<file path="src/rtl/powlib_edgefilt.sv">
// Purpose : W-channel glitch filter; a channel accepts a new level after D consecutive
//           differing qualified samples and may raise a one-cycle edge pulse and sticky flag.
// Latency : state/edge_pulse/sticky update on the D-th differing valid sampling edge; cnt one clock later.
// Backpressure: none; events are reported once and never held or queued.
//
// Optional feature: define POWLIB_EDGEFILT_CNT_EN to compile in the saturating event
// counter together with its cntclr input and cnt output (parameter CW).
//
// Ports:
//   clk        clock, all flops on the rising edge
//   rst        asynchronous active-low reset (release synchronised by the driver)
//   in         raw channel levels (already synchronised)
//   vld        sample qualifier; in is only considered when high
//   posen      per-channel rising-edge event enable (sampled at the toggling edge)
//   negen      per-channel falling-edge event enable (sampled at the toggling edge)
//   clr        per-channel sticky clear (a same-cycle set wins)
//   state      filtered level, registered
//   edge_pulse one-cycle event pulse, registered, coincides with the state change
//   vldout     registered OR of edge_pulse
//   sticky     latched events
//   cntclr     counter clear, wins over increment       (counter build only)
//   cnt        saturating count of edge_pulse bits       (counter build only)
module powlib_edgefilt #(
    parameter int           W    = 8,
    parameter logic [W-1:0] INIT = '0,
    parameter int           D    = 4
`ifdef POWLIB_EDGEFILT_CNT_EN
    ,
    parameter int           CW   = 8
`endif
) (
    input  logic         clk,
    input  logic         rst,
    input  logic [W-1:0] in,
    input  logic         vld,
    input  logic [W-1:0] posen,
    input  logic [W-1:0] negen,
    input  logic [W-1:0] clr,
    output logic [W-1:0] state,
    output logic [W-1:0] edge_pulse,
    output logic         vldout,
    output logic [W-1:0] sticky
`ifdef POWLIB_EDGEFILT_CNT_EN
    ,
    input  logic          cntclr,
    output logic [CW-1:0] cnt
`endif
);

    // Stability counter counts differing samples already seen; the D-th one toggles,
    // so the counter only ever needs to reach D-1.
    localparam int             SCW     = $clog2(D + 1);
    localparam logic [SCW-1:0] SC_LAST = SCW'(D - 1);

    logic [SCW-1:0] sc_q [W];
    logic [SCW-1:0] sc_d [W];
    logic [W-1:0]   state_q,  state_d;
    logic [W-1:0]   edge_q,   edge_d;
    logic           vldout_q, vldout_d;
    logic [W-1:0]   sticky_q, sticky_d;

    always_comb begin
        state_d = state_q;
        edge_d  = '0;
        for (int i = 0; i < W; i++) begin
            sc_d[i] = sc_q[i];
            // Gaps (vld low) hold both counter and level so a run survives them.
            if (vld) begin
                if (in[i] != state_q[i]) begin
                    if (sc_q[i] == SC_LAST) begin
                        state_d[i] = ~state_q[i];
                        sc_d[i]    = '0;
                        // Current level 1 means this is a falling transition.
                        edge_d[i]  = state_q[i] ? negen[i] : posen[i];
                    end else begin
                        sc_d[i] = sc_q[i] + SCW'(1);
                    end
                end else begin
                    // Any agreeing sample restarts the run.
                    sc_d[i] = '0;
                end
            end
        end
        // Set has priority over a simultaneous clear.
        sticky_d = (sticky_q & ~clr) | edge_d;
        vldout_d = |edge_d;
    end

    always_ff @(posedge clk or negedge rst) begin
        if (!rst) begin
            for (int i = 0; i < W; i++) begin
                sc_q[i] <= '0;
            end
            state_q  <= INIT;
            edge_q   <= '0;
            vldout_q <= 1'b0;
            sticky_q <= '0;
        end else begin
            for (int i = 0; i < W; i++) begin
                sc_q[i] <= sc_d[i];
            end
            state_q  <= state_d;
            edge_q   <= edge_d;
            vldout_q <= vldout_d;
            sticky_q <= sticky_d;
        end
    end

    assign state      = state_q;
    assign edge_pulse = edge_q;
    assign vldout     = vldout_q;
    assign sticky     = sticky_q;

`ifdef POWLIB_EDGEFILT_CNT_EN
    // Counter accumulates the registered pulses, so it trails edge_pulse by one clock.
    localparam int            PCW     = $clog2(W + 1);
    localparam int            SW      = ((CW > PCW) ? CW : PCW) + 1;
    localparam logic [CW-1:0] CNT_MAX = {CW{1'b1}};

    logic [CW-1:0]  cnt_q, cnt_d;
    logic [PCW-1:0] pop;
    logic [SW-1:0]  sum;

    always_comb begin
        pop = '0;
        for (int i = 0; i < W; i++) begin
            pop = pop + PCW'(edge_q[i]);
        end
        // One extra bit of headroom makes overflow visible for saturation.
        sum = SW'(cnt_q) + SW'(pop);
        if (cntclr) begin
            cnt_d = '0;
        end else if (sum > SW'(CNT_MAX)) begin
            cnt_d = CNT_MAX;
        end else begin
            cnt_d = sum[CW-1:0];
        end
    end

    always_ff @(posedge clk or negedge rst) begin
        if (!rst) begin
            cnt_q <= '0;
        end else begin
            cnt_q <= cnt_d;
        end
    end

    assign cnt = cnt_q;
`endif

endmodule

</file>
<file path="config.mk">
export PLATFORM = asap7
export DESIGN_NAME = powlib_edgefilt
export DESIGN_NICKNAME = d
export VERILOG_FILES = /design/src/rtl/powlib_edgefilt.sv
export SDC_FILE = /design/constraint.sdc
export NUM_CORES = 1
export LEC_CHECK = 0
export BUFFER_PORTS_ARGS = -buffer_cell BUFx2_ASAP7_75t_R
export CORE_UTILIZATION = 35
export CORNER = WC
export CTS_CLUSTER_DIAMETER = 40
export CTS_CLUSTER_SIZE = 16
export DETAILED_ROUTE_END_ITERATION = 7
export SETUP_SLACK_MARGIN = 10.0
export SLEW_MARGIN = 20
export SYNTH_ARGS = -nofsm -noshare
export SYNTH_HDL_FRONTEND = slang
export SYNTH_SLANG_ARGS = --single-unit
</file>
<file path="constraint.sdc">
# times in ps, capacitances in fF
create_clock -name clk -period 645 [get_ports clk]
set_clock_uncertainty 15 [all_clocks]
set_input_delay 0 -clock clk [delete_from_list [all_inputs] [get_ports clk]]
set_output_delay 0 -clock clk [all_outputs]
set_load 10 [all_outputs]
</file>
## Yosys cells after proc, flatten, opt, wreduce, memory -nomap -nowiden

Cells that the tools add are included.

- Output and inout port bits: 25
- Bits in read-only memories: 0
- Bits in registers: 49
- Memories: 0
- Input port bits: 35
- Bits in latches: 0
- Word-level logic and storage cells: 111
- RAM bits: 0

- $mul: 0
- Div/mod/pow operators: 0
- Multiplexer cells: 48
- Bitwise gates (word level): 11
- Add/sub/neg operators: 8
- Eq/ne operators: 16
- Reductions and logical operators: 9
- Shifts and indexed selects: 0
- Magnitude comparators: 0

Operators by type and width:

| cell | count |
|---|---|
| $mux W3 | 16 |
| $mux W1 | 32 |
| $add A3 B1 Y3 const B | 8 |
| $eq A3 B2 Y1 const B | 8 |
| $reduce_and A3 Y1 | 8 |
| $and A8 B8 Y8 | 1 |
| $ne A1 B1 Y1 | 8 |
| $not A1 Y1 | 8 |
| $not A8 Y8 | 1 |
| $or A8 B8 Y8 | 1 |
| $reduce_or A8 Y1 | 1 |

## Logic depth before layout (Yosys ltp)

Gate-level depths: netlist of run 1.

- Depth in word-level cells: 5
- Gate-level depth with buffers: 5
- Mapped depth without buffers: 4

## Least setup slack after synthesis of run 1

OpenSTA, ideal clock, no wires.

- Path type: reg-to-reg
- Start point: register state_q[7] (netlist: state[7])
- End point: register vldout_q (netlist: vldout)
- Setup time: 34.1 ps
- Stages on the path, launching flop included: 5
- Path slack: 278.1 ps
- Required time: 595.9 ps
- Data arrival time: 317.8 ps
- Path buffers: 0
- Cells stage by stage: DFFASRHQNx1 INVx1 AO21x1 AO22x1 OR4x1

- Word-level cells in the longest chain between the ends: 5

Ends and longest elaborated chain:

| item | line | text |
|---|---|---|
| from (decl) | 57 | `logic [W-1:0] state_q, state_d;` |
| from (signal assigned) | 102 | `state_q <= state_d;` |
| $mux W1 | 74 | `edge_d[i] = state_q[i] ? negen[i] : posen[i];` |
| $mux W1 | 70 | `if (sc_q[i] == SC_LAST) begin` |
| $mux W1 * | 69 | `if (in[i] != state_q[i]) begin` |
| $mux W1 * | 68 | `if (vld) begin` |
| $reduce_or A8 Y1 * | 86 | `vldout_d = \|edge_d;` |
| named net vldout_d | 59 | `logic vldout_q, vldout_d;` |
| to (signal assigned) | 104 | `vldout_q <= vldout_d;` |
| to (decl) | 59 |  |

The timed path passes the listed nets; every way through them passes the cells marked *.
A chain may end at the register's enable or synchronous reset.

## Worst setup path after layout of run 1

- Start point: register state_q[0] (netlist: state[0])
- End point: register sticky_q[0] (netlist: sticky[0])

- Word-level cells in the longest chain between the ends: 5

Ends and longest elaborated chain:

| item | line | text |
|---|---|---|
| $mux W1 | 74 |  |
| $mux W1 | 70 |  |
| $mux W1 * | 69 |  |
| $mux W1 * | 68 |  |
| named net edge_d[0] | 58 | `logic [W-1:0] edge_q, edge_d;` |
| $or A8 B8 Y8 * | 85 | `sticky_d = (sticky_q & ~clr) \| edge_d;` |
| named net sticky_d[0] | 60 | `logic [W-1:0] sticky_q, sticky_d;` |
| to (signal assigned) | 105 | `sticky_q <= sticky_d;` |
| to (decl) | 60 |  |

Marked as above.

==> results of run 1 <==
[power by group]
| part | internal (mW) | switching, mW |
|---|---|---|
| Sequential | 0.0787 | 0.0176 |
| Clock | 0.00973 | 0.0203 |
| Combinational | 0.0646 | 0.0703 |
[cell usage in the layout, fill, tap and decap left out, types with 11 or more instances in the layout]
| master | count |
|---|---|
| TIEHIx1 | 49 |
| AO21x1 | 32 |
| OA21x2 | 17 |
| DFFASRHQNx1 | 49 |
| AND3x1 | 14 |
| BUFx2 | 163 |
| AO22x1 | 11 |
| INVx1 | 58 |
[state kept, by name, summed over array words and instances (netlist names)]
name / cells
sticky: 8
state: 8
vldout: 1
sc_q: 24
edge_pulse: 8
[per-layer routing]
| layer | vias to the layer above | part of all wire, % |
|---|---|---|
| M6 | 0 | 0 |
| M7 | - | 0 |
| M1 | 1084 | - |
| M5 | 0 | 5.0 |
| M2 | 1413 | 38 |
| M3 | 114 | 49 |
| M4 | 31 | 7.9 |
[worst max-delay path by stage]
stage	startpoint	to	slack, ps	cells after the start
floorplan	state[7]	vldout	278	4
global placement	state[0]	vldout	294	4
detailed placement	state[0]	vldout	287	4
CTS	state[0]	sticky[0]	264	5
global route	state[0]	sticky[0]	255	5
finish	state[0]	sticky[0]	265	5
[metrics by stage]
step | power [mW] | hold WS (ps)
floorplan | 0.196 | -43.2
global placement | 0.215 | 25.1
detailed placement | 0.216 | 25.6
CTS | 0.263 | 0.534
global route | 0.273 | 5.62
finish | 0.262 | 10.4
[area by class of cell]
cell class | instances | area, um^2
Tap cell | 72 | 2.10
Fill cell | 534 | 45.1
Timing Repair Buffer | 157 | 11.6
Multi-Input combinational cell | 116 | 12.9
Clock buffer | 8 | 0.583
Inverter | 58 | 2.54
Sequential cell | 49 | 18.6
Tie cell | 49 | 2.14
[critical path: stages (launching register included)]
cell and delay [ps]:
DFFASRHQNx1 121, XNOR2x1 54, AND5x1 80, AND2x4 36, AO21x1 22, BUFx2 25
[cell families (layout without fill, tap and decap cells)]
family / Yosys count / count (layout) / synth area share, %
xor gates and xnor gates: 16 / 16 / 7.81
DFF: 49 / 49 / 54.1
and+or+nand+nor: 40 / 40 / 12.3
other: 1 / 49 / 0.127
buffers and inverters: 62 / 223 / 8.28
AOI/OAI and AO/OA: 60 / 60 / 17.4
[what timing repair did]
item | 4_1_cts | 5_1_grt
endpoints found under the hold margin | 83 | 15
hold buffers | 92 | 3
endpoints found under the setup margin | 0 | 0
==> metrics.md, run 1 <==
| Metric | Value |
|---|---|
| Status | `complete, no violations` |
| Startpoint class of the critical path | `flip-flop` |
| Nets@finish | `471` |
| Synth top area share | `54.1%` |
| Largest area contributor in the netlist | `DFFASRHQNx1` |
| Dpl hpwl | `449 um` |
| M3 WL | `331 um` |
| Area contributors post-synth | `DFFASRHQNx1 (54%), AO21x1 (8.1%), INVx1 (7.4%)` |
| Max-slew headroom | `27.7%` |
| GRT M4 Usage | `2.20%` |
| Register-to-register setup slack | `265 ps` |
| CP max FO | `4` |
| Gr usage total | `6.14%` |
| Final TNS setup | `0 ps` |
| CTS Buf Count | `5` |
| Port Buffers | `59` |
| Clock sinks | `49` |
| Clock Tree Buf Depth | `2` |
| Sequential area share after synthesis | `54.1%` |
| Via-to-Cell Ratio | `5.19` |
| Achievable Freq | `2630 MHz` |
| GP Congestion | `0.527` |
| Final worst setup slack | `265 ps` |
| Root Driver | `BUFx2` |
| Reg2reg end | `sticky[0]` |
| M3 usage | `13.0%` |
| Final hold violation count | `0` |
| Cells after DPL | `404` |
| Gate Count Post-Synth | `228` |
| Routed M2 length | `259 um` |
| CTS HTree Levels | `2` |
| DP Area | `42.6 um^2` |
| Worst-path clk slew | `63 ps` |
| Avg Cell Area, Syn | `0.151 um^2` |
| CP endpoint kind | `flip-flop` |
| Fin cells | `509` |
| Drt first-iter violations | `39` |
| Leakage power | `516 nW` |
| Final critical-path required period | `380 ps` |
| Unrepaired setup endpoints after global routing | `false` |
| Crit path arrival time | `421 ps` |
| Fin util | `52.8%` |
| M2 global-route usage | `12.8%` |
| Worst r2r path cells | `5` |
| Async S/R FF share, synth | `100%` |
| Hold path depth | `6` |
| Hold Crit Class | `primary input to flip-flop` |
| Vias in the first global route | `2665` |
| Hold endpoint | `sc_q[21]` |
| Core area | `95.5 um^2` |
| Worst Path Required | `686 ps` |
| Peak VDD IR | `0.00170 V` |
| #FFs+latches synth | `49` |
| Pre-CTS setup slack | `287 ps` |
| Boundary Pins | `60` |
| CTS tree | `built` |
| Crit Path Class | `flip-flop to flip-flop` |
| DRC | `0` |
| M4 wire length | `54 um` |
| Synth cell count leaders | `INVx1 (58), DFFASRHQNx1 (49), AO21x1 (32)` |
| Die H | `11.9 um` |
| Yosys warnings | `1` |
| Final instance area | `50.4 um^2` |
| Die W | `11.9 um` |
| Worst Max-Slew Pin Slew | `231 ps` |
| # diodes | `0` |
| # rows | `36` |
| Netlist Area Pre-Place | `34.4 um^2` |
| Synth cell types | `16` |
| Initial core utilization | `36.0%` |
| DR WL/cell | `1.34 um` |
| Ys flop type | `DFFASRHQNx1` |
| Drt pass-1 iters | `2` |
| Max-Cap Viols | `0` |
| Via count | `2642` |
| Routed WL | `681 um` |
| Die area | `142 um^2` |
| ANT nets after route | `0` |
| Slew Limit Fails | `0` |
| First-pass GRT wire length | `1130 um` |
| Post-CTS Repair Setup Buffers | `0` |
| # setup viols final | `0` |
| Top Usage Layer GRT | `M3` |
| Largest net degree at the start of global routing | `36` |
| Clock latency on the worst-skew pair | `83 ps` |
| PwrDens | `5190 nW/um^2` |
| Global route overflow | `0` |
| Fin crit share | `58.9%` |
| Most frequent cell after synthesis | `INVx1` |
| Hold Startpoint | `in[0]` |
| Fraction of layout instances using a drive strength above 1 | `47.1%` |
| FF-to-FF Start | `state[0]` |
| Number of gates resized after CTS | `0` |
| Layout area overhead | `46.8%` |
(Power assumes the default switching activity.)
==> inputs of run 2 (changes only) <==
clock period = 360 ps   (was 645 ps; I/O delays follow)
==> run 2 against run 1 <==
Clock power is 140% higher. Via count increased by 7.3%. Clock-buffer cell count did not move. Critical path depth decreased by 1. Worst hold slack got worse by 7.2 ps. Core utilization rose by 2.9 points. Fmax increased by 8.2%. Sequential share of layout area decreased by 1.9 points.
==> metrics.md, run 2 (synthesis results as in run 1) <==
| Metric | Value |
|---|---|
| Largest register FFs | `24` |
| Final hold violation count | `0` |
| Global route overflow | `0` |
| Most frequent cells in the layout | `BUFx2 (168), INVx1 (50), DFFASRHQNx1 (49), TIEHIx1 (49), AO21x1 (32)` |
| Critical path's slowest cell | `DFFASRHQNx1` |
| Register-to-register setup slack | `9 ps` |
| ANT nets after route | `0` |
| Buf/Inv on CP | `0` |
| Fin cells | `524` |
| Layout area overhead | `54.8%` |
| DR WL/cell | `1.30 um` |
| Startpoint class of the critical path | `flip-flop` |
| Boundary Pins | `60` |
| WHS | `3.27 ps` |
| Crit path cell chain | `XNOR2x1, AND5x2, AO22x1, OR4x1` |
| CP max FO | `4` |
| CTS Buf Count | `5` |
| Largest reg by FF count | `sc_q` |
| Fraction of layout instances using a drive strength above 1 | `52.4%` |
| Crit Path Class | `flip-flop to flip-flop` |
| Clock Tree Buf Depth | `2` |
| PwrDens | `9830 nW/um^2` |
| Commonest non-fill, non-tap cell in the layout | `BUFx2` |
| First-pass GRT wire length | `1120 um` |
| Kind of cell adding the most delay to the critical path | `flip-flops` |
| Clock sinks | `49` |
| Crit path arrival time | `415 ps` |
| Core area | `95.5 um^2` |
| CTS tree | `built` |
| Vias in the first global route | `2736` |
| Initial core utilization | `36.0%` |
| Root Driver | `BUFx2` |
| DRC | `0` |
| Port Buffers | `59` |
| Leakage power | `543 nW` |
| Die area | `142 um^2` |
| Final TNS setup | `0 ps` |
| Via count | `2834` |
| FF-to-FF Start | `state[7]` |
| Cells after DPL | `415` |
| Routed WL | `681 um` |
| Final critical-path required period | `351 ps` |
| Die H | `11.9 um` |
| Reg2reg end | `vldout` |
| Clock latency on the worst-skew pair | `84 ps` |
| # diodes | `0` |
| Nets@finish | `486` |
| # rows | `36` |
| Hold Crit Class | `primary input to async pin` |
| Register area | `18.6 um^2` |
| Worst r2r path cells | `4` |
| Slew Limit Fails | `0` |
| Peak VDD IR | `0.00363 V` |
| Gr usage total | `6.03%` |
| Worst Max-Slew Pin Slew | `183 ps` |
| Worst Path Required | `424 ps` |
| Max-slew headroom | `42.7%` |
| CP peak stage delay | `116 ps` |
| Unrepaired setup endpoints after global routing | `true` |
| Max-Cap Viols | `0` |
| Drt pass-1 iters | `2` |
| Fin crit share | `97.5%` |
| FILL cells | `493` |
| Status | `complete, no violations` |
| GP Congestion | `0.505` |
| Via-to-Cell Ratio | `5.41` |
| Drt first-iter violations | `56` |
| Area of the multi-input gates | `14.1 um^2` |
| Achievable Freq | `2850 MHz` |
| Dpl hpwl | `454 um` |
| Die W | `11.9 um` |
| # setup viols final | `0` |
| Largest net degree at the start of global routing | `40` |
| CP endpoint kind | `flip-flop` |
| Worst-path clk slew | `66 ps` |
| CTS HTree Levels | `2` |
run 2: changes by cell type in the layout (fill, tap and decap cells not counted):
cell    previous run  this run
BUFx3              0         9
INVx1             58        50
INVx2              0         8
AND5x1             8         1
AND5x2             0         7
BUFx2            163       168
BUFx6f             2         0
BUFx8              0         2
AO22x1            11        10
AO22x2             0         1
BUFx10             0         1
run 2: power by group:
part	internal [mW]	switching, mW
combinational	0.137	0.145
clock	0.0349	0.0377
sequential	0.141	0.0268
total	0.313	0.209
run 2: cell type report:
type / count / area share [%]
tie cells: 49 / 4.03
well taps: 72 / 3.95
multi-input cells: 116 / 26.6
clock buffers: 8 / 1.73
flip-flops and latches: 49 / 34.9
inverters: 58 / 4.99
repair buffers: 172 / 23.8
run 2: worst register-to-register path, stage by stage (launching register included):
cell and delay (ps):
DFFASRHQNx1 116, XNOR2x1 53, AND5x2 60, AO22x1 46, OR4x1 56
run 2: how the worst max path moves through the flow:
stage               endpoint      from  cells past startpoint
floorplan             vldout  state[7]                      4
global placement      vldout  state[2]                      4
detailed placement    vldout  state[2]                      4
CTS                   vldout  state[6]                      4
global route          vldout  state[7]                      4
finish                vldout  state[7]                      4
run 2: per-layer routing:
metal,wire length [um],vias up,GRT usage (%)
M5,31,0,1.89
M6,0,0,0
M3,336,135,12.7
M4,60,36,2.34
M2,253,1548,12.5
M7,0,-,0
M1,-,1115,-
run 2: metrics by stage:
step | power (mW) | util [%] | instance area [um^2] | worst slack [ps]
final | 0.523 | 55.7 | 53.2 | 9.06
after global routing | 0.542 | 55.7 | 53.2 | 3.53
after CTS | 0.510 | 54.5 | 52.1 | 10.3
after detailed placement | 0.402 | 45.6 | 43.6 | 3.92
after global placement | 0.400 | 45.6 | 43.6 | 5.34
after floorplan | 0.354 | - | 36.6 | 16.6
run 2: timing repair:
item	CTS	global route
gates resized for setup	7	8
hold endpoints to repair	95	2
endpoints found under the setup margin	3	6
hold buffers	88	2
pin swaps	8	4
setup buffers	4	7
==> inputs of run 3 (changes only) <==
CORE_UTILIZATION = 55   (was 35)
PLACE_DENSITY = 0.82   (was default)
==> run 3 against run 2 <==
Critical path depth up 1. Sequential share of layout area up 0.99 points. Global-route usage up 3.8 points. Sequential power about the same. Register-to-register slack about the same. Clock power down 16%. Final cell count down 4.8%. Die area down 31%. Non-clock buffer count down 9. First-iteration DRC count down 36%. Fmax down 0.34%. Largest power group unchanged.
==> metrics.md, run 3 (synthesis results as in run 1) <==
| Metric | Value |
|---|---|
| Status | `complete, no violations` |
| CTS HTree Levels | `2` |
| Reg2reg end | `vldout` |
| Clock Tree Buf Depth | `2` |
| Worst Max-Slew Pin Slew | `186 ps` |
| Slew Limit Fails | `0` |
| Largest net degree at the start of global routing | `40` |
| Via count | `2946` |
| Fraction of layout instances using a drive strength above 1 | `51.5%` |
| Clock latency on the worst-skew pair | `85 ps` |
| Peak VDD IR | `0.00364 V` |
| FF-to-FF Start | `state[3]` |
| Final critical-path required period | `352 ps` |
| Max-slew headroom | `42.0%` |
| Die W | `9.90 um` |
| # setup viols final | `0` |
| Register-to-register setup slack | `8 ps` |
| Drt pass-1 iters | `4` |
| Largest reg by FF count | `sc_q` |
| Initial core utilization | `58.0%` |
| Die area | `98.0 um^2` |
| Critical path's slowest cell | `DFFASRHQNx1` |
| Worst Path Required | `427 ps` |
| Drt first-iter violations | `36` |
| Hold Crit Class | `primary input to flip-flop` |
| CTS Buf Count | `5` |
| DRC | `0` |
| CP endpoint kind | `flip-flop` |
| First-pass GRT wire length | `1260 um` |
| Largest register FFs | `24` |
| Hold Startpoint | `vld` |
| Worst-path clk slew | `65 ps` |
| Routed WL | `785 um` |
| CTS tree | `built` |
| Max-Cap Viols | `0` |
| Startpoint class of the critical path | `flip-flop` |
| Dpl hpwl | `438 um` |
| GP Congestion | `0.540` |
| FILL cells | `225` |
| Hold path depth | `3` |
| Final hold violation count | `0` |
| # rows | `28` |
| Leakage power | `536 nW` |
| Clock sinks | `49` |
| Fin cells | `499` |
| Die H | `9.90 um` |
| Root Driver | `BUFx2` |
| Achievable Freq | `2840 MHz` |
| CP max FO | `3` |
| Layout area overhead | `50.6%` |
| Final TNS setup | `0 ps` |
| Crit path cell chain | `BUFx3, AND2x2, AO21x1, AO22x2, OR4x1` |
| # diodes | `0` |
| Via-to-Cell Ratio | `5.90` |
| DR WL/cell | `1.57 um` |
| Port Buffers | `59` |
| ANT nets after route | `0` |
| Hold endpoint | `sc_q[0]` |
| Nets@finish | `477` |
| Most frequent cells in the layout | `BUFx2 (161), INVx1 (49), DFFASRHQNx1 (49), TIEHIx1 (49), AO21x1 (32)` |
| Crit path arrival time | `419 ps` |
| Boundary Pins | `60` |
| Gr usage total | `9.79%` |
| Crit Path Class | `flip-flop to flip-flop` |
| Fin crit share | `97.8%` |
| PwrDens | `9740 nW/um^2` |
| Vias in the first global route | `2825` |
| Cells after DPL | `396` |
| CP peak stage delay | `116 ps` |
| Worst r2r path cells | `5` |
| Core area | `59.2 um^2` |
| Commonest non-fill, non-tap cell in the layout | `BUFx2` |
| Unrepaired setup endpoints after global routing | `true` |
| Global route overflow | `0` |
[run 3: cell types whose count changed in the layout (fill, tap and decap cells not counted), sizes merged]
| cell | delta |
|---|---|
| INV | +1 |
| BUF | -10 |
[run 3: worst max path at each step]
stage,from,to,cells past startpoint
floorplan,state[7],vldout,4
global placement,state[5],vldout,4
detailed placement,state[5],vldout,4
CTS,state[0],vldout,4
global route,state[3],sticky[3],5
finish,state[3],vldout,5
[run 3: per-layer routing]
metal	up-vias	GRT usage, %	wire length (um)
M1	1097	-	-
M2	1556	19.8	239
M3	230	21.5	418
M4	58	2.11	77
M5	5	4.35	48
M6	0	0	2
M7	-	0	0
[run 3: critical path, delay by kind of cell (launching register included)]
family / cells / cell delay [ps]
flops: 1 / 116
simple gates: 2 / 90
compound gates: 2 / 85
buf+inv: 1 / 44
[run 3: metrics by stage]
step | setup slack [ps] | power (mW) | area [um^2] | utilization [%] | hold slack, ps
floorplan | 16.6 | 0.354 | 36.6 | - | -43.2
global placement | 10.9 | 0.396 | 42.9 | 72.5 | 24.9
detailed placement | 6.23 | 0.399 | 42.9 | 72.5 | 25.6
CTS | 10.8 | 0.488 | 51.1 | 86.3 | 0.709
global route | 4.46 | 0.517 | 51.7 | 87.4 | 3.85
finish | 7.84 | 0.504 | 51.7 | 87.4 | 6.34
[run 3: power by group]
| group | switching [mW] | internal [mW] | leakage (nW) |
|---|---|---|---|
| registers | 0.0281 | 0.141 | 102 |
| logic | 0.147 | 0.126 | 424 |
| clock network | 0.0392 | 0.0216 | 10.0 |
[run 3: repair_timing]
action / in CTS / in global routing
setup endpoints to repair: 1 / 8
setup buffers: 4 / 2
hold buffers: 88 / 1
pin swaps: 4 / 3
hold endpoints to repair: 95 / 1
gates resized for setup: 6 / 7
[run 3: area by class of cell]
class	count	area [um^2]	area share (%)
tie	49	2.14	4.14
tap	56	1.63	3.16
multi-input combinational	116	14.0	27.0
clock buffer	7	0.612	1.18
sequential	49	18.6	35.9
clock inverter	1	0.0729	0.141
timing repair buffer	163	12.1	23.3
inverter	58	2.67	5.16
